### src/rtl/fetch_unit_if.sv
// Fetch-side bundle: the address/data path to the instruction memory plus decode handshake and control.
interface fetch_unit_if #(
  parameter int WIDTH = 16
);
  logic [WIDTH-1:0] pc;
  logic [WIDTH-1:0] instruction;
  logic             stall;
  logic             halt;
  logic             redirect;
  logic [WIDTH-1:0] redirect_pc;
  logic [WIDTH-1:0] inst_out;
  logic [WIDTH-1:0] inst_pc;
  logic             inst_valid;

  modport master (
    input  instruction, stall, halt, redirect, redirect_pc,
    output pc, inst_out, inst_pc, inst_valid
  );

  modport slave (
    output instruction, stall, halt, redirect, redirect_pc,
    input  pc, inst_out, inst_pc, inst_valid
  );
endinterface

### src/rtl/fetch_unit.sv
// Instruction fetch: pc register, one-cycle memory response slot, one-entry skid buffer and
// output register to decode, with redirect flush and halt that only stops new issue.
module fetch_unit #(
  parameter int               WIDTH    = 16,
  parameter logic [WIDTH-1:0] RESET_PC = '0
) (
  input logic           clk,
  input logic           rst_n,
  fetch_unit_if.master  bus
);

  logic [WIDTH-1:0] pc_q, pc_d;
  logic             rsp_valid_q, rsp_valid_d;
  logic [WIDTH-1:0] rsp_pc_q, rsp_pc_d;
  logic             skid_valid_q, skid_valid_d;
  logic [WIDTH-1:0] skid_inst_q, skid_inst_d;
  logic [WIDTH-1:0] skid_pc_q, skid_pc_d;
  logic             out_valid_q, out_valid_d;
  logic [WIDTH-1:0] out_inst_q, out_inst_d;
  logic [WIDTH-1:0] out_pc_q, out_pc_d;
  logic             issue;
  logic             out_free;

  always_comb begin
    pc_d         = pc_q;
    rsp_valid_d  = rsp_valid_q;
    rsp_pc_d     = rsp_pc_q;
    skid_valid_d = skid_valid_q;
    skid_inst_d  = skid_inst_q;
    skid_pc_d    = skid_pc_q;
    out_valid_d  = out_valid_q;
    out_inst_d   = out_inst_q;
    out_pc_d     = out_pc_q;

    // A response in flight while the output is held must have somewhere to land next edge.
    issue    = !bus.halt && !skid_valid_q && !(out_valid_q && bus.stall && rsp_valid_q);
    out_free = !out_valid_q || !bus.stall;

    if (bus.redirect) begin
      pc_d         = bus.redirect_pc;
      rsp_valid_d  = 1'b0;
      skid_valid_d = 1'b0;
      out_valid_d  = 1'b0;
    end else begin
      if (issue) begin
        rsp_valid_d = 1'b1;
        rsp_pc_d    = pc_q;
        pc_d        = pc_q + WIDTH'(1);
      end else begin
        rsp_valid_d = 1'b0;
      end

      if (out_free) begin
        if (skid_valid_q) begin
          out_valid_d  = 1'b1;
          out_inst_d   = skid_inst_q;
          out_pc_d     = skid_pc_q;
          skid_valid_d = 1'b0;
        end else if (rsp_valid_q) begin
          out_valid_d = 1'b1;
          out_inst_d  = bus.instruction;
          out_pc_d    = rsp_pc_q;
        end else begin
          out_valid_d = 1'b0;
        end
      end

      // Memory data is only valid for this one cycle, so anything not taken by the output goes to skid.
      if (rsp_valid_q && (!out_free || skid_valid_q)) begin
        skid_valid_d = 1'b1;
        skid_inst_d  = bus.instruction;
        skid_pc_d    = rsp_pc_q;
      end
    end
  end

  always_ff @(posedge clk or negedge rst_n) begin
    if (!rst_n) begin
      pc_q         <= RESET_PC;
      rsp_valid_q  <= 1'b0;
      rsp_pc_q     <= '0;
      skid_valid_q <= 1'b0;
      skid_inst_q  <= '0;
      skid_pc_q    <= '0;
      out_valid_q  <= 1'b0;
      out_inst_q   <= '0;
      out_pc_q     <= '0;
    end else begin
      pc_q         <= pc_d;
      rsp_valid_q  <= rsp_valid_d;
      rsp_pc_q     <= rsp_pc_d;
      skid_valid_q <= skid_valid_d;
      skid_inst_q  <= skid_inst_d;
      skid_pc_q    <= skid_pc_d;
      out_valid_q  <= out_valid_d;
      out_inst_q   <= out_inst_d;
      out_pc_q     <= out_pc_d;
    end
  end

  assign bus.pc         = pc_q;
  assign bus.inst_out   = out_inst_q;
  assign bus.inst_pc    = out_pc_q;
  assign bus.inst_valid = out_valid_q;

endmodule

### src/flat_wrapper.sv
// flat-port wrapper written by rule: the top's interface ports become plain ports
module fetch_unit_flat 
#(
  parameter int               WIDTH    = 16,
  parameter logic [WIDTH-1:0] RESET_PC = '0
)
  (clk, rst_n, bus_instruction, bus_stall, bus_halt, bus_redirect, bus_redirect_pc, bus_pc, bus_inst_out, bus_inst_pc, bus_inst_valid);
  fetch_unit_if #(.WIDTH(WIDTH)) bus_i ();
  input logic clk;
  input logic rst_n;
  input wire logic [$bits(bus_i.instruction)-1:0] bus_instruction;
  input wire logic [$bits(bus_i.stall)-1:0] bus_stall;
  input wire logic [$bits(bus_i.halt)-1:0] bus_halt;
  input wire logic [$bits(bus_i.redirect)-1:0] bus_redirect;
  input wire logic [$bits(bus_i.redirect_pc)-1:0] bus_redirect_pc;
  output wire logic [$bits(bus_i.pc)-1:0] bus_pc;
  output wire logic [$bits(bus_i.inst_out)-1:0] bus_inst_out;
  output wire logic [$bits(bus_i.inst_pc)-1:0] bus_inst_pc;
  output wire logic [$bits(bus_i.inst_valid)-1:0] bus_inst_valid;
  assign bus_i.instruction = bus_instruction;
  assign bus_i.stall = bus_stall;
  assign bus_i.halt = bus_halt;
  assign bus_i.redirect = bus_redirect;
  assign bus_i.redirect_pc = bus_redirect_pc;
  assign bus_pc = bus_i.pc;
  assign bus_inst_out = bus_i.inst_out;
  assign bus_inst_pc = bus_i.inst_pc;
  assign bus_inst_valid = bus_i.inst_valid;
  fetch_unit #(.WIDTH(WIDTH), .RESET_PC(RESET_PC)) u_core (.clk(clk), .rst_n(rst_n), .bus(bus_i));
endmodule
### config.mk
export PLATFORM = ihp-sg13g2
export DESIGN_NAME = fetch_unit_flat
export DESIGN_NICKNAME = d
export VERILOG_FILES = /design/src/rtl/fetch_unit_if.sv /design/src/rtl/fetch_unit.sv /design/src/flat_wrapper.sv
export SDC_FILE = /design/constraint.sdc
export NUM_CORES = 1
export LEC_CHECK = 0
export ABC_CLOCK_PERIOD_IN_PS = 1300
export BUFFER_PORTS_ARGS = -buffer_cell sg13g2_buf_2
export CAP_MARGIN = 20
export CORE_MARGIN = 25
export CORE_UTILIZATION = 55
export CTS_CLUSTER_DIAMETER = 60
export CTS_CLUSTER_SIZE = 7
export DETAILED_ROUTE_END_ITERATION = 7
export PLACE_DENSITY = 0.82
export SYNTH_ARGS = -nofsm -noshare
export SYNTH_HDL_FRONTEND = slang
export SYNTH_SLANG_ARGS = --single-unit
### constraint.sdc
create_clock -name clk -period 1.3 [get_ports clk]
set_clock_uncertainty 0.05 [all_clocks]
set_input_delay 0.39 -clock clk [delete_from_list [all_inputs] [get_ports clk]]
set_output_delay 0.39 -clock clk [all_outputs]
set_load 0.01 [all_outputs]
### ihp-sg13g2_excerpts/config.mk
# Excerpt of ihp-sg13g2/config.mk
# A value set with ?= is a default, which the design's own settings replace.
export DONT_USE_CELLS += \
sg13g2_lgcp_1 \
sg13g2_sighold \
sg13g2_slgcp_1 \
sg13g2_dfrbp_2
export IO_PLACER_V ?= Metal2
export IO_PLACER_H ?= Metal3
export CORE_MARGIN ?= 17.5
export PLACE_DENSITY ?= 0.65
export MIN_ROUTING_LAYER    ?= Metal2
export MAX_ROUTING_LAYER    ?= Metal5
### ihp-sg13g2_excerpts/tech.lef
# Excerpt of ihp-sg13g2/lef/sg13g2_tech.lef
LAYER Metal1
  TYPE ROUTING ;
  DIRECTION HORIZONTAL ;
  PITCH 0.42 ;
  WIDTH 0.16 ;
END Metal1
LAYER Metal2
  TYPE ROUTING ;
  DIRECTION VERTICAL ;
  PITCH 0.48 ;
  WIDTH 0.20 ;
END Metal2
LAYER Metal3
  TYPE ROUTING ;
  DIRECTION HORIZONTAL ;
  PITCH 0.42 ;
  WIDTH 0.20 ;
END Metal3
LAYER Metal4
  TYPE ROUTING ;
  DIRECTION VERTICAL ;
  PITCH 0.48 ;
  WIDTH 0.20 ;
END Metal4
LAYER Metal5
  TYPE ROUTING ;
  DIRECTION HORIZONTAL ;
  PITCH 0.42 ;
  WIDTH 0.20 ;
END Metal5
# Excerpt of ihp-sg13g2/lef/sg13g2_stdcell.lef
SITE CoreSite
  CLASS CORE ;
  SIZE 0.48 BY 3.78 ;
END CoreSite
### ihp-sg13g2_excerpts/setRC.tcl
# Excerpt of ihp-sg13g2/setRC.tcl
# kohm/um and pF/um, for estimates until the routed wires are extracted.
set_layer_rc -layer Metal2 -resistance 2.53519E-03 -capacitance 1.69121E-04
set_layer_rc -layer Metal3 -resistance 1.54329E-03 -capacitance 1.82832E-04
set_layer_rc -layer Metal4 -resistance 6.31424E-04 -capacitance 1.66454E-04
set_layer_rc -layer Metal5 -resistance 6.84051E-04 -capacitance 8.57431E-05
set_wire_rc -signal -resistance 2.07259E-03 -capacitance 1.73072E-04
set_wire_rc -clock -resistance 2.48603E-03 -capacitance 1.44812E-04
### ihp-sg13g2_excerpts/cells.lib
/* An excerpt, not the whole library; the values are those that the flow read. It holds, for a
   selection of cell families, the type with the most instances after synthesis of the first run.
   Some cells of the worst setup path after synthesis of the first run are included. Delay tables
   are given for some arcs of that path, cut to the rows and columns near its slews and loads. Where
   several tables fit an arc's edges, the slowest sets its delay; tables that set no delay on this
   path are left out. Further tables are examples, with their first few index points only. Other
   cells, attributes and tables are omitted. */
/* ihp-sg13g2/lib/sg13g2_stdcell_typ_1p20V_25C.lib */
library (sg13g2_stdcell_typ_1p20V_25C) {
  delay_model : table_lookup;
  capacitive_load_unit (1,pf);
  leakage_power_unit : "1pW";
  time_unit : "1ns";
  voltage_unit : "1V";
  nom_temperature : 25;
  nom_voltage : 1.2;
  operating_conditions (sg13g2_stdcell_typ_1p20V_25C) {
    process : 1;
    temperature : 25;
    voltage : 1.2;
  }
  power_lut_template (POWER_7x7ds1) {
    variable_1 : input_transition_time;
    variable_2 : total_output_net_capacitance;
  }
  lu_table_template (TIMING_DELAY_7x7ds1) {
    variable_1 : input_net_transition;
    variable_2 : total_output_net_capacitance;
  }
  power_lut_template (passive_POWER_7x1ds1) {
    variable_1 : input_transition_time;
  }
  cell (sg13g2_a21oi_1) {
    area : 9.072;
    cell_leakage_power : 114.477;
    pin (Y) {
      direction : "output";
      function : "!((A1*A2)+B1)";
    }
    pin (A1) {
      direction : "input";
      capacitance : 0.00301392;
    }
    pin (A2) {
      direction : "input";
      capacitance : 0.00304949;
    }
    pin (B1) {
      direction : "input";
      capacitance : 0.00287829;
    }
  }
  cell (sg13g2_buf_8) {
    area : 23.5872;
    pin (X) {
      direction : "output";
      function : "A";
      timing () {
        related_pin : "A";
        timing_sense : positive_unate;
        timing_type : combinational;
        cell_rise (TIMING_DELAY_7x7ds1) {
          index_1 ("0.174, 0.3294, 0.6408");
          index_2 ("0.001, 0.1872, 0.312");
          values ( \
            "0.118276, 0.194256, 0.23788", \
            "0.153844, 0.234287, 0.277558", \
            "0.202884, 0.292883, 0.335451" \
          );
        }
      }
    }
    pin (A) {
      direction : "input";
      capacitance : 0.00856578;
    }
  }
  cell (sg13g2_dfrbpq_1) {
    area : 48.9888;
    cell_leakage_power : 510.516;
    pin (Q) {
      direction : "output";
      function : "IQ";
    }
    pin (CLK) {
      direction : "input";
      capacitance : 0.00276968;
      internal_power () {
        rise_power (passive_POWER_7x1ds1) {
          index_1 ("0.0186, 0.0966");
          values ( \
            "0.0110468, 0.0106605" \
          );
        }
      }
    }
    pin (D) {
      direction : "input";
      capacitance : 0.00141962;
    }
    pin (RESET_B) {
      direction : "input";
      capacitance : 0.00508666;
    }
    ff (IQ,IQN) {
      clear : "RESET_B'";
      clocked_on : "CLK";
      next_state : "D";
    }
  }
  cell (sg13g2_mux2_1) {
    area : 18.144;
    cell_leakage_power : 246.339;
    pin (X) {
      direction : "output";
      function : "(!S*A0)+(S*A1)";
      timing () {
        related_pin : "S";
        timing_sense : negative_unate;
        timing_type : combinational;
        when : "(A0 * !A1)";
        cell_fall (TIMING_DELAY_7x7ds1) {
          index_1 ("0.0186, 0.0966");
          index_2 ("0.001, 0.0234");
          values ( \
            "0.138607, 0.204684", \
            "0.171992, 0.237997" \
          );
        }
      }
      internal_power () {
        related_pin : "S";
        rise_power (POWER_7x7ds1) {
          index_1 ("0.0186, 0.0966, 0.174");
          index_2 ("0.001, 0.0234, 0.039");
          values ( \
            "0.00907677, 0.00945737, 0.00948487", \
            "0.00898543, 0.00934673, 0.00940513", \
            "0.00895423, 0.00924473, 0.00930633" \
          );
        }
      }
    }
    pin (A0) {
      direction : "input";
      capacitance : 0.00278055;
    }
    pin (A1) {
      direction : "input";
      capacitance : 0.00288461;
    }
    pin (S) {
      direction : "input";
      capacitance : 0.00505031;
    }
  }
  cell (sg13g2_nand2_2) {
    area : 10.8864;
    pin (Y) {
      direction : "output";
      function : "!(A*B)";
      timing () {
        related_pin : "B";
        timing_sense : negative_unate;
        timing_type : combinational;
        cell_fall (TIMING_DELAY_7x7ds1) {
          index_1 ("0.0186, 0.0966");
          index_2 ("0.001, 0.0468");
          values ( \
            "0.0335398, 0.133185", \
            "0.0573555, 0.170153" \
          );
        }
      }
    }
    pin (A) {
      direction : "input";
      capacitance : 0.00559162;
    }
    pin (B) {
      direction : "input";
      capacitance : 0.00571313;
    }
  }
  cell (sg13g2_nor2_2) {
    area : 10.8864;
    pin (Y) {
      direction : "output";
      function : "!(A+B)";
      timing () {
        related_pin : "B";
        timing_sense : negative_unate;
        timing_type : combinational;
        cell_rise (TIMING_DELAY_7x7ds1) {
          index_1 ("0.0186, 0.0966, 0.174");
          index_2 ("0.001, 0.0234, 0.039, 0.0648");
          values ( \
            "0.0310609, 0.0993172, 0.144975, 0.219761", \
            "0.0515849, 0.133242, 0.179925, 0.255235", \
            "0.062146, 0.161613, 0.212425, 0.289809" \
          );
        }
      }
    }
    pin (A) {
      direction : "input";
      capacitance : 0.00580332;
    }
    pin (B) {
      direction : "input";
      capacitance : 0.00560432;
    }
  }
}
# ---- Cells and area after synthesis of the first run, for the excerpt's cell types
# cell n area_um2
set synth_cells_by_type {}
lappend synth_cells_by_type {dfrbpq_1 99 4849.9}
lappend synth_cells_by_type {a21oi_1 66 598.8}
lappend synth_cells_by_type {mux2_1 48 870.9}
lappend synth_cells_by_type {nor2_2 3 32.7}
lappend synth_cells_by_type {buf_8 1 23.6}
lappend synth_cells_by_type {nand2_2 1 10.9}
lappend synth_cells_by_type {{types not in the excerpt (19)} 167 1524.1}
lappend synth_cells_by_type {{all cells} 385 7910.8}

# ---- Slew, load and delay along the worst setup path after synthesis of the first run
# No wires, ideal clock.
dict set report synth_path_start {
  path_type {in2reg}
  input_arrival_ns 0.3900
}
# cell arc edge_in_out input_transition_ns fanout load_cap_pF arc_delay_ns
set synth_arcs {}
lappend synth_arcs {nor2_2 {B -> Y} {fall -> rise} 0.0000 5 0.0178 0.0751}
lappend synth_arcs {nand2_2 {B -> Y} {rise -> fall} 0.0929 4 0.0166 0.0946}
lappend synth_arcs {nor2_2 {B -> Y} {fall -> rise} 0.0719 8 0.0444 0.1845}
lappend synth_arcs {buf_8 {A -> X} {rise -> rise} 0.1996 10 0.0473 0.1432}
lappend synth_arcs {mux2_1 {S -> X} {rise -> fall} 0.0443 1 0.0014 0.1509}
dict set report synth_path_end {
  arrival_time_ns 1.0382
  t_required_ns 1.1278
  slack_ns 0.0896
}

==> results of run 1 <==
==> cell usage after synthesis, drive strengths merged <==
cell / n
o21ai: 16
xnor2: 9
nor2b: 32
buf: 23
nor3: 4
nand4: 3
a21oi: 66
nor2: 40
nand3: 5
and3: 1
nand2: 21
dfrbpq: 99
nor4: 2
mux2: 49
and2: 2
xor2: 7
inv: 4
and4: 2
==> layout by cell type, fill, tap and decap left out <==
| cell type | netlist | routed |
|---|---|---|
| a21oi_1 | 66 | 66 |
| and2_1 | 2 | 2 |
| and3_1 | 1 | 1 |
| and4_1 | 2 | 2 |
| buf_1 | 16 | 44 |
| buf_2 | 5 | 100 |
| buf_4 | 1 | 2 |
| buf_8 | 1 | 30 |
| dfrbpq_1 | 99 | 99 |
| inv_1 | 4 | 17 |
| mux2_1 | 48 | 48 |
| mux2_2 | 1 | 1 |
| nand2_1 | 20 | 20 |
| nand2_2 | 1 | 1 |
| nand3_1 | 5 | 5 |
| nand4_1 | 3 | 3 |
| nor2_1 | 37 | 37 |
| nor2_2 | 3 | 3 |
| nor2b_1 | 32 | 32 |
| nor3_1 | 3 | 2 |
| nor3_2 | 1 | 2 |
| nor4_2 | 2 | 2 |
| o21ai_1 | 16 | 16 |
| xnor2_1 | 9 | 9 |
| xor2_1 | 7 | 7 |
==> final timing paths <==
check | from | endpoint | cells past startpoint
hold reg to reg | u_core.bus.inst_out[9] | u_core.bus.inst_out[9] | 2
setup / recovery | u_core.bus.pc[2] | bus_pc[2] | 2
setup reg to reg | u_core.skid_valid_q | u_core.bus.inst_pc[8] | 7
min in group asynchronous | rst_n | u_core.bus.pc[12] | 1
max in group asynchronous | rst_n | u_core.skid_pc_q[5] | 3
hold / removal | bus_redirect_pc[14] | u_core.bus.pc[14] | 3
==> what timing repair did <==
action / 4_1_cts / 5_1_grt
resized for setup: 0 / 4
endpoints found under the setup margin: 0 / 17
hold buffers: 0 / 0
==> logic make-up after synthesis <==
kind of cell    count (synthesis)  synth area share
buf+inv                        27            0.0280
mux                            49             0.113
simple gates                  112             0.123
xor+xnor                       16            0.0294
compound gates                 82            0.0940
flops                          99             0.613
==> layer usage <==
metal / GRT usage / vias up
Metal5: 0 / -
Metal4: 0 / 0
Metal1: - / 1721
Metal2: 0.172 / 1484
Metal3: 0.114 / 49
==> worst min-delay path, stage by stage <==
cell and delay, ns:
buf_2 0.06, nand2_1 0.03, o21ai_1 0.04
==> per-stage QoR <==
step           total power [uW]  setup WS, ns
4_1_cts                    7770        0.0167
2_1_floorplan              5540        0.0896
5_1_grt                    8030      0.000974
3_5_place_dp               6070        -0.135
3_3_place_gp               6000       -0.0554
6_report                   7710        0.0685
==> flip-flops by register name, summed over array words and instances (netlist names) <==
register	cells
u_core.bus.inst_pc	16
u_core.rsp_pc_q	16
u_core.bus.inst_valid	1
u_core.bus.inst_out	16
u_core.skid_pc_q	16
u_core.bus.pc	16
u_core.skid_valid_q	1
u_core.rsp_valid_q	1
u_core.skid_inst_q	16
==> cell type report <==
class	instances	area, um^2	area share
Clock inverter	13	70.8	0.00726
Inverter	4	21.8	0.00223
Clock buffer	17	392	0.0402
Timing Repair Buffer	159	1570	0.161
Sequential cell	99	4850	0.497
Multi-Input combinational cell	259	2850	0.292
==> power by group <==
group	total (uW)	internal [uW]	switching, uW
Combinational	959	519	440
Sequential	5060	4830	230
Clock	1690	958	736
Total	7710	6310	1410
==> impl_metrics.py, run 1 <==
metrics = {
    "run_status": {
        "status": "complete, but fails checks",
        "violations": "fanout limit",
    },
    "synthesis": {
        "synth_top_cell_area_share": 0.613,
        "synth_top_area_cell": "dfrbpq_1",
        "ys_ff_latch": 99,
        "ys_seq_area_frac": 0.613,
        "synth_area_um2": 7910,
        "syn_avg_cell_area_um2": 20.5,
        "ys_warn_count": 1,
        "syn_nets": 422,
        "synth_cell_types": 25,
        "synth_area_leaders": "dfrbpq_1 61%, mux2_1 11%, a21oi_1 7.6%",
        "syn-instance-count": 385,
    },
    "drt": {
        "metal4_wirelength_um": 182,
        "metal3_length_mm": 6.65,
        "avgViaCountPerCell": 5.91,
        "wl_per_cell_um": 26.4,
        "wirelength_metal2_mm": 7.71,
        "initialDrtViolationCount": 134,
        "drt_wl_total_mm": 14.5,
        "drt_pass1_iterations": 4,
        "top_layer_used": "Metal4",
        "ant_nets": 0,
        "drc": 0,
        "via_count": 3254,
    },
    "floorplanning": {
        "die-area_um2": 28900,
        "io_pins": 86,
        "rows": 31,
        "start_util": 0.567,
        "tap_cells": 0,
        "core_um2": 13900,
        "die_h_um": 170,
        "die_w_um": 170,
    },
    "timing": {
        "timing.final.crit_share": 0.947,
        "hold_ws_ns": 0.165,
        "maxSlewViolCount": 0,
        "setup_tns_ns": 0,
        "slew_headroom": 0.913,
        "rsz0062_at_grt": "no",
        "max_freq_mhz": 812,
        "tightest_slew_ns": 0.217,
        "setup_viol": 0,
        "fin_crit_ns": 1.23,
        "hold_viol_final": 0,
        "drv_fanout": 1,
    },
    "finish": {
        "antenna_cells": 0,
        "nets": 577,
        "post-route-util": 0.699,
        "areaGrowthSynthToFinish_pct": 23.3,
        "final_cells": 551,
        "drive_gt1_frac": 0.256,
        "n_fill_cell": 615,
        "stdcell_area_um2": 9750,
    },
    "clocking": {
        "clk_latency_ns": 0.33,
        "cts_max_level": 4,
        "clk_pin_slew_ns": 0.04,
        "numCtsBuffers": 17,
        "cts_buffer_depth": 2,
        "cts_setup_buffers": 0,
        "cts_root_buf": "buf_4",
        "cts_tree": "done",
        "cts.sinks": 99,
    },
    "flow_run": {
        "cap_violations": 0,
    },
    "place": {
        "place_area_um2": 9280,
        "gp_congestion": 0.546,
        "dp_cells": 521,
        "hpwl_mm": 11.6,
        "portBuffers": 85,
    },
    "global_route": {
        "grt-ovfl-total": 0,
        "grt_pass1_vias": 3493,
        "gr-usage-all-layers": 0.0699,
        "antenna_found_initial": 0,
        "grt_pass1_wl_mm": 23.0,
        "grt_max_degree": 17,
    },
    "pwr": {
        "p_per_area_nw_per_um2": 791,
        "p_leak_uw": 0.338,
        "ir_drop_v": 0.00719,
    },
    "setup_path": {
        "worstPathArrival_ns": 0.79,
        "critical_path.max_fanout": 6,
        "critical_path.top_delay_family": "buffers and inverters",
        "max_stage_delay_ns": 0.18,
        "critPathLaunchType": "flip-flop",
        "crit_slowest_cell": "dfrbpq_1",
        "critPathBufInv": 2,
        "critPathCaptureType": "output port",
        "rrSetupSlack_ns": 0.10,
        "required_ns": 0.86,
        "path_cells": "buf_1 -> buf_2",
        "critical_path_class": "reg2out",
    },
    "min_path": {
        "hold_class": "in2reg",
    },
}
No activity file was read; power rests on OpenSTA's default activity.
==> inputs of run 2 (changes only) <==
CAP_MARGIN = 10   (was 20)
CTS_CLUSTER_SIZE = 6   (was 7)
GPL_TIMING_DRIVEN = 0   (was unset)
==> run 2 against run 1 <==
The flow still finishes with violations (fanout limit). Total power shrank 0.24%. Setup slack lost 0.016 ns. Sequential cell count is the same. Via count grew 1.2%.
==> impl_metrics.py, run 2 (synthesized netlist as in run 1, its figures left out) <==
metrics = {
    "timing": {
        "tightest_slew_ns": 0.263,
        "drv_fanout": 1,
        "timing.final.crit_share": 0.960,
        "slew_headroom": 0.895,
        "setup_tns_ns": 0,
        "setup_viol": 0,
        "fin_crit_ns": 1.25,
        "max_freq_mhz": 801,
        "hold_viol_final": 0,
        "maxSlewViolCount": 0,
    },
    "clocking": {
        "cts_buffer_depth": 2,
        "clk_latency_ns": 0.34,
        "cts_root_buf": "buf_4",
        "cts_max_level": 4,
        "hold_buffers": 0,
        "clk_pin_slew_ns": 0.04,
        "cts.sinks": 99,
        "cts_tree": "done",
        "numCtsBuffers": 17,
    },
    "floorplanning": {
        "die-area_um2": 28900,
        "tap_cells": 0,
        "die_w_um": 170,
        "io_pins": 86,
        "start_util": 0.567,
        "core_um2": 13900,
        "rows": 31,
        "die_h_um": 170,
    },
    "pwr": {
        "power.switching_uw": 1410,
        "p_int_uw": 6280,
        "ir_drop_v": 0.00579,
        "p_leak_uw": 0.341,
        "p_per_area_nw_per_um2": 810,
        "p_comb_frac": 0.120,
        "sw_frac_of_total": 0.184,
        "clockPowerShare": 0.222,
        "power_frac_seq": 0.658,
    },
    "flow_run": {
        "cap_violations": 0,
    },
    "global_route": {
        "gr-usage-all-layers": 0.0745,
        "grt_pass1_vias": 3485,
        "grt_pass1_wl_mm": 24.1,
        "antenna_found_initial": 0,
        "grt-ovfl-total": 0,
        "grt_max_degree": 17,
    },
    "setup_path": {
        "r2r_cells": 8,
        "critPathCaptureType": "flip-flop",
        "critical_path_class": "in2reg",
        "worstPathArrival_ns": 1.41,
        "rr_endpoint": "u_core.bus.inst_out[8]",
        "r2r-start": "u_core.bus.inst_valid",
        "crit_start": "bus_redirect",
        "critPathLaunchType": "primary input",
        "rrSetupSlack_ns": 0.07,
        "critical_path.max_fanout": 8,
        "endpoint": "u_core.bus.inst_out[8]",
        "required_ns": 1.47,
    },
    "drt": {
        "metal3_length_mm": 7.07,
        "drt_pass1_iterations": 4,
        "wl_per_cell_um": 28.8,
        "drt_wl_total_mm": 15.6,
        "ant_nets": 0,
        "metal4_wirelength_um": 470,
        "drc": 0,
        "via_count": 3294,
        "initialDrtViolationCount": 175,
        "avgViaCountPerCell": 6.10,
        "wirelength_metal2_mm": 8.01,
    },
    "run_status": {
        "status": "complete, but fails checks",
        "violations": "fanout limit",
    },
    "finish": {
        "drive_gt1_frac": 0.244,
        "antenna_cells": 0,
        "mostFrequentLayoutCells": "98 x buf_2, 97 x dfrbpq_1, 66 x a21oi_1, 48 x mux2_1, 43 x buf_1",
        "areaGrowthSynthToFinish_pct": 20.1,
        "nets": 566,
        "post-route-util": 0.681,
        "n_fill_cell": 646,
        "mostFrequentLayoutCell": "buf_2",
    },
    "min_path": {
        "hold_class": "in2reg",
        "holdCritStartpoint": "bus_redirect_pc[15]",
    },
    "place": {
        "hpwl_mm": 12.1,
        "gp_congestion": 0.541,
        "portBuffers": 84,
    },
}
run 2: metal layers:
| metal | up-vias | global-route usage | share of wire |
|---|---|---|---|
| Metal3 | 71 | 0.119 | 0.45 |
| Metal4 | 0 | 0.00141 | 0.030 |
| Metal5 | - | 0 | 0 |
| Metal1 | 1697 | - | - |
| Metal2 | 1526 | 0.186 | 0.52 |
run 2: worst max-delay path, cell delays in order:
cell,delay (ns)
buf_2,0.07
buf_1,0.17
nor3_1,0.16
buf_2,0.13
buf_2,0.13
buf_1,0.12
buf_4,0.13
nor2_1,0.05
a21oi_1,0.07
run 2: stage by stage:
| stage | power [uW] | hold slack [ns] | instances | instance area [um^2] | worst slack, ns |
|---|---|---|---|---|---|
| floorplan | 5540 | 0.250 | 385 | 7910 | 0.0896 |
| CTS | 7720 | 0.148 | 538 | 9430 | 0.0107 |
| finish | 7700 | 0.167 | 540 | 9500 | 0.0523 |
| detailed placement | 6020 | 0.245 | 507 | 8950 | -0.405 |
| global placement | 5950 | 0.241 | 469 | 8670 | -0.544 |
| global route | 8000 | 0.142 | 540 | 9500 | -0.00931 |
run 2: layout make-up:
cell class,instances,area [um^2],area share
clock inverters,13,70.8,0.00745
repair buffers,125,1110,0.117
flip-flops and latches,99,4850,0.511
multi-input cells,259,2840,0.299
plain buffers,23,214,0.0225
inverters,4,21.8,0.00229
clock buffers,17,392,0.0413
run 2: power by group through the flow:
stage               logic (uW)  registers [uW]  clock network (uW)
floorplan                  439            5100                   0
global placement           869            5080                   0
detailed placement         921            5100                   0
CTS                        933            5070                1720
global route              1030            5120                1850
finish                     922            5070                1710
run 2: worst min-delay path by stage:
stage	end	slack, ns	cells after the start
after floorplan	u_core.skid_pc_q[10]	0.25	1
after global placement	u_core.bus.inst_out[4]	0.24	2
after detailed placement	u_core.bus.inst_out[13]	0.24	2
after CTS	u_core.bus.pc[12]	0.15	3
after global routing	u_core.bus.pc[15]	0.14	3
final	u_core.bus.pc[15]	0.17	3
run 2: timing repair:
action                                  4_1_cts  5_1_grt
setup buffers                                 1        1
endpoints found under the setup margin       59       58
pin swaps                                     1        1
resized for setup                             9       12
